File: src/rtl/rename_pkg.sv
// Shared constants and types for the rename stage.
// Latency: n/a (package only).
// Backpressure: n/a (package only).
package rename_pkg;

  localparam int NUM_ARCH   = 32;
  localparam int NUM_PHYS   = 64;
  localparam int FREE_DEPTH = NUM_PHYS - NUM_ARCH;
  localparam int ARCH_W     = 5;
  localparam int PHYS_W     = 6;
  localparam int CNT_W      = $clog2(FREE_DEPTH + 1);

  typedef logic [ARCH_W-1:0] areg_t;
  typedef logic [PHYS_W-1:0] preg_t;

  localparam preg_t PREG_ZERO = '0;

  // x0 is hardwired, so writes to it never consume a physical register.
  function automatic logic needs_alloc(input logic rd_wr, input areg_t rd);
    return rd_wr && (rd != '0);
  endfunction

endpackage

File: src/rtl/free_list_fifo.sv
// Circular free list of physical register tags, reset-loaded with BASE..BASE+DEPTH-1.
// Latency: head_data is a combinational read of the head slot; pops and pushes take effect on the next edge.
// Backpressure: caller must not pop when empty; a push into a full list is dropped and flagged sticky unless a pop frees a slot that edge.
module free_list_fifo #(
  parameter int DEPTH = 32,
  parameter int WIDTH = 6,
  parameter int BASE  = 32
) (
  input  logic                         clk,
  input  logic                         reset,
  input  logic                         alloc,
  input  logic                         free,
  input  logic [WIDTH-1:0]             free_data,
  output logic [WIDTH-1:0]             head_data,
  output logic [$clog2(DEPTH+1)-1:0]   count,
  output logic                         overflow
);

  localparam int PTR_W = $clog2(DEPTH);
  localparam int CW    = $clog2(DEPTH + 1);

  logic [WIDTH-1:0] mem [DEPTH];
  logic [PTR_W-1:0] head;
  logic [PTR_W-1:0] tail;
  logic             push;

  assign head_data = mem[head];

  // A full list still accepts a push when the same edge pops the head.
  assign push = free && ((count != CW'(DEPTH)) || alloc);

  // Pointer, storage, occupancy and sticky overflow update.
  always_ff @(posedge clk or posedge reset) begin
    if (reset) begin
      for (int i = 0; i < DEPTH; i++) begin
        mem[i] <= WIDTH'(BASE + i);
      end
      head     <= '0;
      tail     <= '0;
      count    <= CW'(DEPTH);
      overflow <= 1'b0;
    end else begin
      if (alloc) begin
        head <= (head == PTR_W'(DEPTH - 1)) ? '0 : head + 1'b1;
      end
      if (push) begin
        mem[tail] <= free_data;
        tail      <= (tail == PTR_W'(DEPTH - 1)) ? '0 : tail + 1'b1;
      end
      if (free && !push) begin
        overflow <= 1'b1;
      end
      if (alloc && !push) begin
        count <= count - 1'b1;
      end else if (push && !alloc) begin
        count <= count + 1'b1;
      end
    end
  end

endmodule

File: src/rtl/register_rename.sv
// Rename stage: maps architectural sources/destination through the RAT and allocates from the free list.
// Latency: 1 cycle, registered outputs; payload holds on idle cycles.
// Backpressure: in_ready drops when the free list is empty (from registered count only).
module register_rename
  import rename_pkg::*;
(
  input  logic              clk,
  input  logic              reset,
  input  logic              in_valid,
  output logic              in_ready,
  input  logic [ARCH_W-1:0] in_rs1,
  input  logic [ARCH_W-1:0] in_rs2,
  input  logic [ARCH_W-1:0] in_rd,
  input  logic              in_rd_wr,
  input  logic [31:0]       in_pc,
  output logic              out_valid,
  output logic [PHYS_W-1:0] out_ps1,
  output logic [PHYS_W-1:0] out_ps2,
  output logic [PHYS_W-1:0] dest_reg,
  output logic [PHYS_W-1:0] old_dest_reg,
  output logic [31:0]       PC,
  input  logic              retire_valid,
  input  logic [PHYS_W-1:0] retire_old_pd,
  output logic [CNT_W-1:0]  free_count,
  output logic              overflow_err
);

  preg_t rat [NUM_ARCH];
  preg_t head_pd;
  logic  accept;
  logic  do_alloc;
  logic  do_free;

  assign in_ready = (free_count != '0);
  assign accept   = in_valid && in_ready;
  assign do_alloc = accept && needs_alloc(in_rd_wr, in_rd);
  assign do_free  = retire_valid && (retire_old_pd != PREG_ZERO);

  free_list_fifo #(
    .DEPTH (FREE_DEPTH),
    .WIDTH (PHYS_W),
    .BASE  (NUM_ARCH)
  ) u_free_list (
    .clk       (clk),
    .reset     (reset),
    .alloc     (do_alloc),
    .free      (do_free),
    .free_data (retire_old_pd),
    .head_data (head_pd),
    .count     (free_count),
    .overflow  (overflow_err)
  );

  // RAT update and output register; sources read the pre-update mapping.
  always_ff @(posedge clk or posedge reset) begin
    if (reset) begin
      for (int i = 0; i < NUM_ARCH; i++) begin
        rat[i] <= PHYS_W'(i);
      end
      out_valid    <= 1'b0;
      out_ps1      <= PREG_ZERO;
      out_ps2      <= PREG_ZERO;
      dest_reg     <= PREG_ZERO;
      old_dest_reg <= PREG_ZERO;
      PC           <= '0;
    end else begin
      out_valid <= accept;
      if (accept) begin
        out_ps1      <= rat[in_rs1];
        out_ps2      <= rat[in_rs2];
        PC           <= in_pc;
        dest_reg     <= do_alloc ? head_pd : PREG_ZERO;
        old_dest_reg <= do_alloc ? rat[in_rd] : PREG_ZERO;
      end
      if (do_alloc) begin
        rat[in_rd] <= head_pd;
      end
    end
  end

endmodule
File: config.mk
export PLATFORM = ihp-sg13g2
export DESIGN_NAME = register_rename
export DESIGN_NICKNAME = d
export VERILOG_FILES = /design/src/rtl/rename_pkg.sv /design/src/rtl/free_list_fifo.sv /design/src/rtl/register_rename.sv
export SDC_FILE = /design/constraint.sdc
export NUM_CORES = 1
export LEC_CHECK = 0
export ABC_AREA = 1
export BUFFER_PORTS_ARGS = -buffer_cell sg13g2_buf_4
export CAP_MARGIN = 20
export CELL_PAD_IN_SITES_DETAIL_PLACEMENT = 1
export CELL_PAD_IN_SITES_GLOBAL_PLACEMENT = 2
export CORE_MARGIN = 17
export CORE_UTILIZATION = 39
export CTS_CLUSTER_DIAMETER = 200
export DETAILED_ROUTE_END_ITERATION = 6
export PLACE_DENSITY = 0.83
export SETUP_SLACK_MARGIN = 0.02
export SLEW_MARGIN = 10
export SYNTH_ARGS = -nofsm -noshare
export SYNTH_HDL_FRONTEND = slang
export SYNTH_SLANG_ARGS = --single-unit
export TNS_END_PERCENT = 100
File: constraint.sdc
create_clock -name clk -period 20 [get_ports clk]
set_input_delay 3 -clock clk [delete_from_list [all_inputs] [get_ports clk]]
set_output_delay 3 -clock clk [all_outputs]
set_load 0.01 [all_outputs]
File: ihp-sg13g2_excerpts/config.mk
# Some lines of ihp-sg13g2/config.mk
# A value set with ?= is a default, which the design's own settings replace.
export DONT_USE_CELLS += \
sg13g2_lgcp_1 \
sg13g2_sighold \
sg13g2_slgcp_1 \
sg13g2_dfrbp_2
export MIN_ROUTING_LAYER    ?= Metal2
export MAX_ROUTING_LAYER    ?= Metal5
File: ihp-sg13g2_excerpts/tech.lef
# Some lines of ihp-sg13g2/lef/sg13g2_tech.lef
LAYER Metal1
  TYPE ROUTING ;
  DIRECTION HORIZONTAL ;
  PITCH 0.42 ;
  WIDTH 0.16 ;
END Metal1
LAYER Metal2
  TYPE ROUTING ;
  DIRECTION VERTICAL ;
  PITCH 0.48 ;
  WIDTH 0.20 ;
END Metal2
LAYER Metal3
  TYPE ROUTING ;
  DIRECTION HORIZONTAL ;
  PITCH 0.42 ;
  WIDTH 0.20 ;
END Metal3
LAYER Metal4
  TYPE ROUTING ;
  DIRECTION VERTICAL ;
  PITCH 0.48 ;
  WIDTH 0.20 ;
END Metal4
LAYER Metal5
  TYPE ROUTING ;
  DIRECTION HORIZONTAL ;
  PITCH 0.42 ;
  WIDTH 0.20 ;
END Metal5
# Some lines of ihp-sg13g2/lef/sg13g2_stdcell.lef
SITE CoreSite
  CLASS CORE ;
  SIZE 0.48 BY 3.78 ;
END CoreSite
File: ihp-sg13g2_excerpts/setRC.tcl
# Some lines of ihp-sg13g2/setRC.tcl
# Resistance in kohm and capacitance in pF, per um of wire. Final timing uses extracted values instead.
set_layer_rc -layer Metal2 -resistance 2.53519E-03 -capacitance 1.69121E-04
set_layer_rc -layer Metal3 -resistance 1.54329E-03 -capacitance 1.82832E-04
set_layer_rc -layer Metal4 -resistance 6.31424E-04 -capacitance 1.66454E-04
set_layer_rc -layer Metal5 -resistance 6.84051E-04 -capacitance 8.57431E-05
set_wire_rc -signal -resistance 2.07259E-03 -capacitance 1.73072E-04
set_wire_rc -clock -resistance 2.48603E-03 -capacitance 1.44812E-04
File: ihp-sg13g2_excerpts/cells.lib
/* An excerpt, not the whole library; the values are those that the flow read. Cells: for some kinds
   of gate, the type with the most total area after synthesis of the first run. It also covers part
   of the worst setup path after synthesis of the first run. Some of that path's arcs have their
   delay table, with only the index points near the path's slews and loads. Of an arc's conditions,
   only those that set its delay on the path are kept. Other cells, attributes and tables are
   omitted. */
/* ihp-sg13g2/lib/sg13g2_stdcell_typ_1p20V_25C.lib */
library (sg13g2_stdcell_typ_1p20V_25C) {
  delay_model : table_lookup;
  capacitive_load_unit (1,pf);
  leakage_power_unit : "1pW";
  time_unit : "1ns";
  voltage_unit : "1V";
  nom_temperature : 25;
  nom_voltage : 1.2;
  operating_conditions (sg13g2_stdcell_typ_1p20V_25C) {
    process : 1;
    temperature : 25;
    voltage : 1.2;
  }
  lu_table_template (TIMING_DELAY_7x7ds1) {
    variable_1 : input_net_transition;
    variable_2 : total_output_net_capacitance;
  }
  cell (sg13g2_a21oi_1) {
    area : 9.072;
    cell_leakage_power : 114.477;
    pin (Y) {
      direction : "output";
      function : "!((A1*A2)+B1)";
      max_capacitance : 0.3;
    }
    pin (A1) {
      direction : "input";
      capacitance : 0.00301392;
      rise_capacitance : 0.00298592;
      fall_capacitance : 0.00304192;
    }
    pin (A2) {
      direction : "input";
      capacitance : 0.00304949;
      rise_capacitance : 0.00309582;
      fall_capacitance : 0.00300316;
    }
    pin (B1) {
      direction : "input";
      capacitance : 0.00287829;
      rise_capacitance : 0.0029488;
      fall_capacitance : 0.00280779;
    }
  }
  cell (sg13g2_buf_1) {
    area : 7.2576;
    pin (X) {
      direction : "output";
      function : "A";
      max_capacitance : 0.3;
      timing () {
        related_pin : "A";
        timing_sense : positive_unate;
        timing_type : combinational;
        cell_fall (TIMING_DELAY_7x7ds1) {
          index_1 ("0.0186, 0.0966, 0.174");
          index_2 ("0.0234, 0.039, 0.0648");
          values ( \
            "0.107891, 0.142774, 0.200168", \
            "0.142136, 0.177085, 0.234525", \
            "0.163464, 0.198522, 0.256115" \
          );
        }
      }
    }
    pin (A) {
      direction : "input";
      capacitance : 0.00226339;
      rise_capacitance : 0.00229273;
      fall_capacitance : 0.00223405;
    }
  }
  cell (sg13g2_buf_4) {
    area : 14.5152;
    pin (X) {
      direction : "output";
      function : "A";
      max_capacitance : 1.2;
      timing () {
        related_pin : "A";
        timing_sense : positive_unate;
        timing_type : combinational;
        cell_fall (TIMING_DELAY_7x7ds1) {
          index_1 ("0.0186, 0.0966");
          index_2 ("0.001, 0.0936, 0.156");
          values ( \
            "0.0624446, 0.126646, 0.162059", \
            "0.0998451, 0.165055, 0.200625" \
          );
        }
      }
    }
    pin (A) {
      direction : "input";
      capacitance : 0.00370215;
      rise_capacitance : 0.0038592;
      fall_capacitance : 0.00354511;
    }
  }
  cell (sg13g2_buf_8) {
    area : 23.5872;
    pin (X) {
      direction : "output";
      function : "A";
      max_capacitance : 2.4;
      timing () {
        related_pin : "A";
        timing_sense : positive_unate;
        timing_type : combinational;
        cell_rise (TIMING_DELAY_7x7ds1) {
          index_1 ("0.0186, 0.0966, 0.174");
          index_2 ("0.001, 0.1872, 0.312");
          values ( \
            "0.0558704, 0.128711, 0.172578", \
            "0.0936785, 0.167695, 0.211413", \
            "0.118276, 0.194256, 0.23788" \
          );
        }
      }
    }
    pin (A) {
      direction : "input";
      capacitance : 0.00856578;
      rise_capacitance : 0.00870885;
      fall_capacitance : 0.00842272;
    }
  }
  cell (sg13g2_dfrbpq_1) {
    area : 48.9888;
    cell_leakage_power : 510.516;
    pin (Q) {
      direction : "output";
      function : "IQ";
      max_capacitance : 0.3;
    }
    pin (CLK) {
      direction : "input";
      capacitance : 0.00276968;
      rise_capacitance : 0.00296935;
      fall_capacitance : 0.00253673;
    }
    pin (D) {
      direction : "input";
      capacitance : 0.00141962;
      rise_capacitance : 0.00140953;
      fall_capacitance : 0.00142972;
    }
    pin (RESET_B) {
      direction : "input";
      capacitance : 0.00508666;
      rise_capacitance : 0.00509659;
      fall_capacitance : 0.00507838;
    }
    ff (IQ,IQN) {
      clear : "RESET_B'";
      clocked_on : "CLK";
      next_state : "D";
    }
  }
  cell (sg13g2_nand2_2) {
    area : 10.8864;
    pin (Y) {
      direction : "output";
      function : "!(A*B)";
      max_capacitance : 0.6;
      timing () {
        related_pin : "A";
        timing_sense : negative_unate;
        timing_type : combinational;
        cell_fall (TIMING_DELAY_7x7ds1) {
          index_1 ("0.0186, 0.0966");
          index_2 ("0.001, 0.0468, 0.078");
          values ( \
            "0.027759, 0.128487, 0.194985", \
            "0.0486642, 0.169885, 0.237191" \
          );
        }
      }
    }
    pin (A) {
      direction : "input";
      capacitance : 0.00559162;
      rise_capacitance : 0.00568422;
      fall_capacitance : 0.00549903;
    }
    pin (B) {
      direction : "input";
      capacitance : 0.00571313;
      rise_capacitance : 0.00595231;
      fall_capacitance : 0.00547395;
    }
  }
  cell (sg13g2_nand3_1) {
    area : 9.072;
    pin (Y) {
      direction : "output";
      function : "!(A*B*C)";
      max_capacitance : 0.3;
      timing () {
        related_pin : "A";
        timing_sense : negative_unate;
        timing_type : combinational;
        cell_fall (TIMING_DELAY_7x7ds1) {
          index_1 ("0.0186, 0.0966");
          index_2 ("0.001, 0.0234, 0.039");
          values ( \
            "0.0439296, 0.180243, 0.273306", \
            "0.0694206, 0.217081, 0.310674" \
          );
        }
      }
    }
    pin (A) {
      direction : "input";
      capacitance : 0.00287977;
      rise_capacitance : 0.00291574;
      fall_capacitance : 0.0028438;
    }
    pin (B) {
      direction : "input";
      capacitance : 0.00300949;
      rise_capacitance : 0.00311491;
      fall_capacitance : 0.00290407;
    }
    pin (C) {
      direction : "input";
      capacitance : 0.00297917;
      rise_capacitance : 0.00310025;
      fall_capacitance : 0.00285809;
    }
  }
  cell (sg13g2_nor2_1) {
    area : 7.2576;
    cell_leakage_power : 82.9235;
    pin (Y) {
      direction : "output";
      function : "!(A+B)";
      max_capacitance : 0.3;
      timing () {
        related_pin : "A";
        timing_sense : negative_unate;
        timing_type : combinational;
        cell_fall (TIMING_DELAY_7x7ds1) {
          index_1 ("0.0186, 0.0966");
          index_2 ("0.001, 0.0234");
          values ( \
            "0.025147, 0.0766595", \
            "0.0514367, 0.123247" \
          );
        }
      }
    }
    pin (A) {
      direction : "input";
      capacitance : 0.00304068;
      rise_capacitance : 0.00301218;
      fall_capacitance : 0.00306918;
    }
    pin (B) {
      direction : "input";
      capacitance : 0.00291906;
      rise_capacitance : 0.00299277;
      fall_capacitance : 0.00284534;
    }
  }
  cell (sg13g2_o21ai_1) {
    area : 9.072;
    cell_leakage_power : 126.64;
    pin (Y) {
      direction : "output";
      function : "!((A1+A2)*B1)";
      max_capacitance : 0.3;
      timing () {
        related_pin : "B1";
        timing_sense : negative_unate;
        timing_type : combinational;
        when : "(!A1 * A2)";
        cell_fall (TIMING_DELAY_7x7ds1) {
          index_1 ("0.0186, 0.0966");
          index_2 ("0.001, 0.0234");
          values ( \
            "0.0305325, 0.125421", \
            "0.0513187, 0.164905" \
          );
        }
      }
    }
    pin (A1) {
      direction : "input";
      capacitance : 0.00337155;
      rise_capacitance : 0.00346418;
      fall_capacitance : 0.00327892;
    }
    pin (A2) {
      direction : "input";
      capacitance : 0.0033406;
      rise_capacitance : 0.00352754;
      fall_capacitance : 0.00315366;
    }
    pin (B1) {
      direction : "input";
      capacitance : 0.00320963;
      rise_capacitance : 0.00329962;
      fall_capacitance : 0.00311964;
    }
  }
}
; Cells and area after synthesis of the first run, for the excerpt's cell types
[synth_cell_usage]
columns = cell_type, n, total_area_um2
row1 = dfrbpq_1, 452, 22142.9
row2 = a21oi_1, 449, 4073.3
row3 = o21ai_1, 380, 3447.4
row4 = nor2_1, 254, 1843.4
row5 = nand3_1, 154, 1397.1
row6 = buf_1, 122, 885.4
row7 = buf_4, 54, 783.8
row8 = nand2_2, 64, 696.7
row9 = buf_8, 12, 283.0
row10 = other types (26), 990, 9124.1
row11 = total, 2931, 44677.2

; Cell delays on the worst setup path before layout of the first run
; No wires, ideal clock.
[synth_path_start]
path_type = input port to flip-flop
port_arrival_ns = 3.0000
[synth_arcs]
columns = cell_type, pins, edge_in_out, input_transition_ns, output_load_pF, cell_delay_ns, out_arrival_ns
row1 = nor2_1, A -> Y, rise -> fall, 0.0000, 0.0022, 0.0214, 3.0214
row2 = buf_1, A -> X, fall -> fall, 0.0145, 0.0235, 0.1064, 3.1278
row3 = nand2_2, B -> Y, fall -> rise, 0.0802, 0.0090, 0.0579, 3.1857
row4 = nand2_2, B -> Y, rise -> fall, 0.0432, 0.0084, 0.0578, 3.2436
row5 = buf_8, A -> X, fall -> fall, 0.0556, 0.0246, 0.0890, 3.3326
row6 = nand2_2, A -> Y, fall -> rise, 0.0260, 0.0092, 0.0345, 3.3671
row7 = nand2_2, A -> Y, rise -> fall, 0.0346, 0.0084, 0.0491, 3.4162
row8 = buf_8, A -> X, fall -> fall, 0.0401, 0.0304, 0.0837, 3.4999
row9 = nor3_2, C -> Y, fall -> rise, 0.0276, 0.0087, 0.0840, 3.5839
row10 = buf_8, A -> X, rise -> rise, 0.0931, 0.0424, 0.1085, 3.6923
row11 = nand3_1, A -> Y, rise -> fall, 0.0374, 0.0036, 0.0659, 3.7582
row12 = buf_4, A -> X, fall -> fall, 0.0670, 0.0141, 0.0948, 3.8530
row13 = buf_8, A -> X, fall -> fall, 0.0275, 0.0303, 0.0776, 3.9307
row14 = nand2_1, A -> Y, fall -> rise, 0.0272, 0.0033, 0.0318, 3.9625
row15 = o21ai_1, B1 -> Y, rise -> fall, 0.0287, 0.0014, 0.0351, 3.9976
[synth_capture]
arrival_time_ns = 3.9976
required_ns = 19.8736
setup_slack_ns = 15.8760

==> metrics.yaml, run 1 <==
run:
  cap_viol_max_count: 0
placed_design:
  dpl_cell_area_sq_mm: 0.0460
  dp_hpwl_mm: 101
  io_buffer_count: 122
  gp_congestion: 0.555
  place_ws_ns: 14.79
floorplan:
  die_h_microns: 372
  start_util_pct: 39.3
  n_tap_cell: 0
  placeableCoreArea_sq_mm: 0.114
  die_area_sq_mm: 0.139
  ios: 123
  placementRows: 89
  fp.dieW_microns: 372
global_routing:
  grt-ovfl-total: 0
  grt_max_degree: 17
  first_global_vias: 23700
  grt_util_all_layers_pct: 11.9
  grt_pass1_wl_mm: 189
  antenna_found_initial: 0
synthesis:
  ys.flop_type: "dfrbpq_1"
  yosysTopAreaCellShare_pct: 49.6
  yosysSeqAreaShare_pct: 49.6
  synth_nets: 2989
  synth_cell_type_count: 35
  avgSynthCellArea_sq_um: 15.2
  yosys.area.top_type: "dfrbpq_1"
  yosys_warnings: 1
  synth_area_leaders: "dfrbpq_1, a21oi_1, o21ai_1"
  syn_area_sq_mm: 0.0447
  synth-seq-cells: 452
  netlist_instances: 2931
finish:
  final_cell_mix: "dfrbpq_1, a21oi_1, o21ai_1"
  largestRegisters: "u_free_list.mem x192, rat x186, PC x32"
  largest_reg_flops: 192
  nets: 3280
  fin_area_sq_mm: 0.0497
  final_common_cell: "dfrbpq_1"
  drive_above_1_share_pct: 9.36
  syn2layout_area_growth_pct: 11.1
  antennaDiodeCount: 0
  fin_util_pct: 43.7
  top_register: "u_free_list.mem"
detailed_routing:
  vias: 23500
  drc: 0
  antenna_left: 0
  routedWlPerCell_microns: 40.0
  viasPerCell: 7.27
  drtIter0Drc: 1880
  drt-total-wl_mm: 129
  firstDrtPassIters: 5
cts:
  clock_path_buffers: 3
  clk_latency_ns: 0.36
  cts_tree: "done"
  cts_sinks: 452
  htree_levels: 4
  cts_root_buf: "buf_16"
  postCtsHoldBufs: 0
  cts_setup_buffers: 0
  post_cts_resized: 0
  path_clk_slew_ns: 0.02
  numCtsBuffers: 74
run_status:
  violations: "fanout limit"
  outcome: "finished with violations"
setup_path:
  cp_slowest_cell: "nor2_1"
  arrival_ns: 5.09
  crit_buf_inv: 4
  timing.rr.start: "u_free_list.head[0]"
  worst_setup_path_start_kind: "input port"
  r2r_slack_ns: 16.90
  path_common_cell: "nand2_2"
  crit_chain: "buf_4, nor2_1, nand2_2, nand2_2, buf_1, nand2_2, nand2_2, nor2_2, buf_1, nand3_1, buf_1, nand2_1, o21ai_1"
  critPathMaxStageDelay_ns: 0.41
  crit_type: "in2reg"
  crit_required_ns: 20.17
  reg2reg_depth: 14
  cp_max_fo: 8
  critPathCaptureType: "flip-flop"
  r2r-end: "rat[136]"
  cp_top_family: "simple AND/OR/NAND/NOR gates"
worst_hold_path:
  hp-class: "reg2reg"
  holdPathEnd: "u_free_list.mem[183]"
  hp-start: "u_free_list.mem[183]"
  min_delay_path_depth: 2
sta:
  max-slew-margin-rel_pct: 72.6
  fin_skew_ns: 0.0577
  setup_viol: 0
  tightest_slew_ns: 0.687
  hold_violations: 0
  setup_ws_ns: 15.09
  post-route-period-util_pct: 24.6
  tns_ns: 0
  drv_fanout: 1
  slew_viol_final: 0
  fin_crit_ns: 4.91
  rsz0062_at_grt: "no"
  max_clock_freq_mhz: 204
power_and_ir_drop:
  switching_share_pct: 29.3
  ir_worst_vdd_mv: 3.13
  seqPwrFrac_pct: 50.5
  p_sw_mw: 1.03
  internal_power_mw: 2.47
  powerDensity_mw_per_mm2: 70.5
  clkPwrFrac_pct: 25.3
  leakagePower_nw: 3990
  p_comb_share_pct: 24.2
==> per-stage QoR <==
stage / cells / power, mW / hold slack, ns
6_report: 3228 / 3.50 / 0.285
4_1_cts: 3228 / 3.49 / 0.287
3_5_place_dp: 3146 / 2.60 / 0.279
3_3_place_gp: 3146 / 2.57 / 0.276
5_1_grt: 3228 / 3.64 / 0.298
2_1_floorplan: 2931 / 2.32 / 0.265
==> power by group through the flow <==
| stage | clock network (mW) | logic, mW | registers (mW) |
|---|---|---|---|
| CTS | 0.885 | 0.835 | 1.77 |
| floorplan | 0 | 0.575 | 1.74 |
| detailed placement | 0 | 0.827 | 1.77 |
| finish | 0.885 | 0.847 | 1.77 |
| global route | 0.923 | 0.928 | 1.79 |
| global placement | 0 | 0.804 | 1.77 |
==> worst reg2reg max path, stage delays in order, from the launching register on <==
cell and delay, ns:
dfrbpq_1 0.35, buf_1 0.23, buf_1 0.25, buf_1 0.26, buf_1 0.22, buf_1 0.18
a21oi_1 0.09, o21ai_1 0.06, nand4_1 0.18, nand3_1 0.12, nand3_1 0.17, nand2_1 0.21
buf_1 0.26, buf_1 0.24, a21oi_1 0.11
==> layer usage <==
metal	share of wire (%)	wire (microns)	track usage (%)
Metal5	0.41	527	0.0517
Metal4	5.7	7310	0.850
Metal3	48	62500	20.7
Metal2	46	58900	26.8
==> worst max path at each step <==
stage          cells past startpoint                    to  slack, ns     start
6_report                          13  u_free_list.mem[187]      15.09  in_rd[0]
5_1_grt                           13  u_free_list.mem[177]      14.97  in_rd[0]
4_1_cts                           11               rat[67]      15.19  in_rd[0]
3_5_place_dp                      11               rat[68]      14.79  in_valid
3_3_place_gp                      11               rat[69]      14.86  in_valid
2_1_floorplan                      1                 PC[0]       9.20     reset
==> Yosys cell counts, drive strengths merged, types with 2 or more instances <==
| master | instances |
|---|---|
| a221oi | 44 |
| xnor2 | 11 |
| nand3b | 9 |
| nor4 | 18 |
| and2 | 4 |
| nand2b | 92 |
| a22oi | 111 |
| nor2 | 271 |
| nor2b | 9 |
| nand3 | 154 |
| nand2 | 291 |
| and3 | 2 |
| o21ai | 380 |
| a21oi | 450 |
| inv | 245 |
| nor3 | 44 |
| buf | 278 |
| a21o | 11 |
| mux2 | 32 |
| dfrbpq | 452 |
| nand4 | 21 |
==> final cells by class <==
class | instances | area, sq um
Clock buffer | 81 | 3670
Fill cell | 7869 | 64000
Clock inverter | 1 | 10.9
Multi-Input combinational cell | 1956 | 18000
Inverter | 245 | 1370
Timing Repair Buffer | 493 | 4460
Sequential cell | 452 | 22100
==> logic make-up after synthesis <==
logic type / Yosys count / synth area share, %
XOR/XNOR: 12 / 0.390
AO/OA/AOI/OAI: 996 / 21.3
flip-flops: 452 / 49.6
buffers and inverters: 523 / 10.2
AND/OR/NAND/NOR: 916 / 17.3
multiplexers: 32 / 1.30
(Power assumes the default switching activity.)
==> run 2, diff against run 1 <==
- CORE_UTILIZATION: 39 -> 37
- PLACE_DENSITY: 0.83 -> 0.82
- clock period: 20 -> 4.15 ns (I/O delays scaled with it)
==> run 2 against run 1 <==
Hold slack gained 0.00060 ns. Clock power rose to 4.8 times the previous value. Global-route usage down 0.70 points. Clock skew decreased by 0.027 ns. Final cell count about the same. The flow still finishes with violations (fanout limit). Wire length is 0.87% lower. Die area increased by 4.9%. Count of clock-buffer cells in the layout did not move. Non-clock buffer count up 3. Via count is 1.3% lower. First-iteration DRC count is 17% lower. Critical path depth unchanged.
==> metrics.yaml, run 2 (synthesized netlist as in run 1, its figures left out) <==
sta:
  tightest_slew_ns: 0.602
  fin_skew_ns: 0.0310
  drv_fanout: 1
  fin_crit_ns: 2.92
  max_clock_freq_mhz: 343
  max-slew-margin-rel_pct: 76.0
  slew_viol_final: 0
  post-route-period-util_pct: 70.3
  rsz0062_at_grt: "no"
  setup_viol: 0
  tns_ns: 0
  hold_violations: 0
setup_path:
  crit_chain: "nand2_1, inv_4, buf_1, buf_1, buf_1, nand2_1, nand3_1, nand3_1, nand3_1, nand2_1, buf_1, buf_1, a21oi_1"
  crit_type: "reg2reg"
  cp_top_family: "buffers and inverters"
  cp_slowest_cell: "nand2_1"
  worst_setup_path_start_kind: "flip-flop"
  critPathCaptureType: "flip-flop"
  critPathMaxStageDelay_ns: 0.38
  arrival_ns: 3.12
  r2r-end: "rat[44]"
  r2r_slack_ns: 1.23
  path_common_cell: "buf_1"
  cp_max_fo: 8
  timing.rr.start: "u_free_list.head[0]"
  crit_buf_inv: 6
  reg2reg_depth: 13
  crit_required_ns: 4.35
detailed_routing:
  drc: 0
  firstDrtPassIters: 5
  drt-total-wl_mm: 128
  routedWlPerCell_microns: 39.6
  antenna_left: 0
  drtIter0Drc: 1558
  viasPerCell: 7.18
  vias: 23200
global_routing:
  grt_util_all_layers_pct: 11.2
  grt-ovfl-total: 0
  grt_pass1_wl_mm: 188
  first_global_vias: 23700
  grt_max_degree: 17
  top_usage_layer: "Metal2"
  grt_use_metal4_pct: 0.573
  antenna_found_initial: 0
  grt_use_metal3_pct: 19.0
  grt_use_metal2_pct: 26.0
floorplan:
  placementRows: 91
  start_util_pct: 37.4
  fp.dieW_microns: 382
  n_tap_cell: 0
  die_area_sq_mm: 0.146
  placeableCoreArea_sq_mm: 0.119
  die_h_microns: 382
  ios: 123
cts:
  clock_path_buffers: 3
  post_cts_resized: 0
  cts_root_buf: "buf_16"
  numCtsBuffers: 74
  clk_latency_ns: 0.34
  cts_tree: "done"
  postCtsHoldBufs: 0
  cts_setup_buffers: 0
  path_clk_slew_ns: 0.03
  htree_levels: 4
  cts_sinks: 452
worst_hold_path:
  min_delay_path_depth: 2
  holdPathEnd: "u_free_list.mem[169]"
  hp-class: "reg2reg"
  hp-start: "u_free_list.mem[169]"
power_and_ir_drop:
  clkPwrFrac_pct: 25.4
  total_power_mw: 16.8
  seqPwrFrac_pct: 50.6
  internal_power_mw: 11.9
  switching_share_pct: 29.1
  ir_worst_vdd_mv: 5.07
  leakagePower_nw: 4360
  p_sw_mw: 4.89
  powerDensity_mw_per_mm2: 338
  p_comb_share_pct: 24.0
run_status:
  outcome: "finished with violations"
  violations: "fanout limit"
placed_design:
  gp_congestion: 0.518
  dpl_cell_area_sq_mm: 0.0460
  dp_hpwl_mm: 99.3
  io_buffer_count: 122
finish:
  largest_reg_flops: 192
  top_register: "u_free_list.mem"
  final_common_cell: "dfrbpq_1"
  fin_area_sq_mm: 0.0497
  fill_cells: 8242
  nets: 3283
  final_cell_mix: "dfrbpq_1, a21oi_1, o21ai_1"
  largestRegisters: "u_free_list.mem x192, rat x186, PC x32"
  drive_above_1_share_pct: 9.44
  syn2layout_area_growth_pct: 11.2
  antennaDiodeCount: 0
run:
  cap_viol_max_count: 0
[run 2: changes by cell type in the layout (fill, tap and decap cells not counted)]
cell | previous run | this run
buf_1 | 371 | 372
buf_2 | 0 | 2
inv_1 | 233 | 232
inv_4 | 3 | 4
[run 2: worst max path at each step]
stage	slack, ns	cells past startpoint	start	endpoint
2_1_floorplan	1.37	1	reset	PC[0]
3_3_place_gp	1.34	12	u_free_list.head[0]	rat[47]
3_5_place_dp	1.30	12	u_free_list.head[0]	rat[47]
4_1_cts	1.25	12	u_free_list.head[0]	rat[47]
5_1_grt	0.96	13	u_free_list.head[0]	rat[133]
6_report	1.23	13	u_free_list.head[0]	rat[44]
[run 2: tightest hold or removal path, cell delays in order, from the launching register on]
cell	delay (ns)
dfrbpq_1	0.17
nand2_1	0.04
o21ai_1	0.04
[run 2: final cells by class]
cell class / instances / area (sq um) / share of cell area (%)
Sequential cell: 452 / 22100 / 44.6
Clock buffer: 81 / 3670 / 7.39
Clock inverter: 1 / 10.9 / 0.0219
Inverter: 245 / 1380 / 2.77
Multi-Input combinational cell: 1956 / 18000 / 36.2
Timing Repair Buffer: 496 / 4490 / 9.03
[run 2: through the flow]
step / cells / worst slack, ns / util (%) / hold WS (ns)
finish: 3231 / 1.23 / 41.6 / 0.285
global route: 3231 / 0.962 / 41.6 / 0.300
CTS: 3231 / 1.25 / 41.6 / 0.286
detailed placement: 3149 / 1.30 / 38.5 / 0.279
global placement: 3149 / 1.34 / 38.5 / 0.275
floorplan: 2931 / 1.37 / - / 0.265
[run 2: power groups by stage]
stage	clock [mW]	sequential (mW)	combinational [mW]
final	4.26	8.51	4.03
after global routing	4.45	8.61	4.44
after CTS	4.27	8.49	3.99
after detailed placement	0	8.53	3.95
after global placement	0	8.49	3.82
after floorplan	0	8.24	2.77
[run 2: metal layers]
metal	up-vias	wire [microns]
Metal1	10900	-
Metal2	11400	61100
Metal3	813	60300
Metal4	38	6220
Metal5	-	481
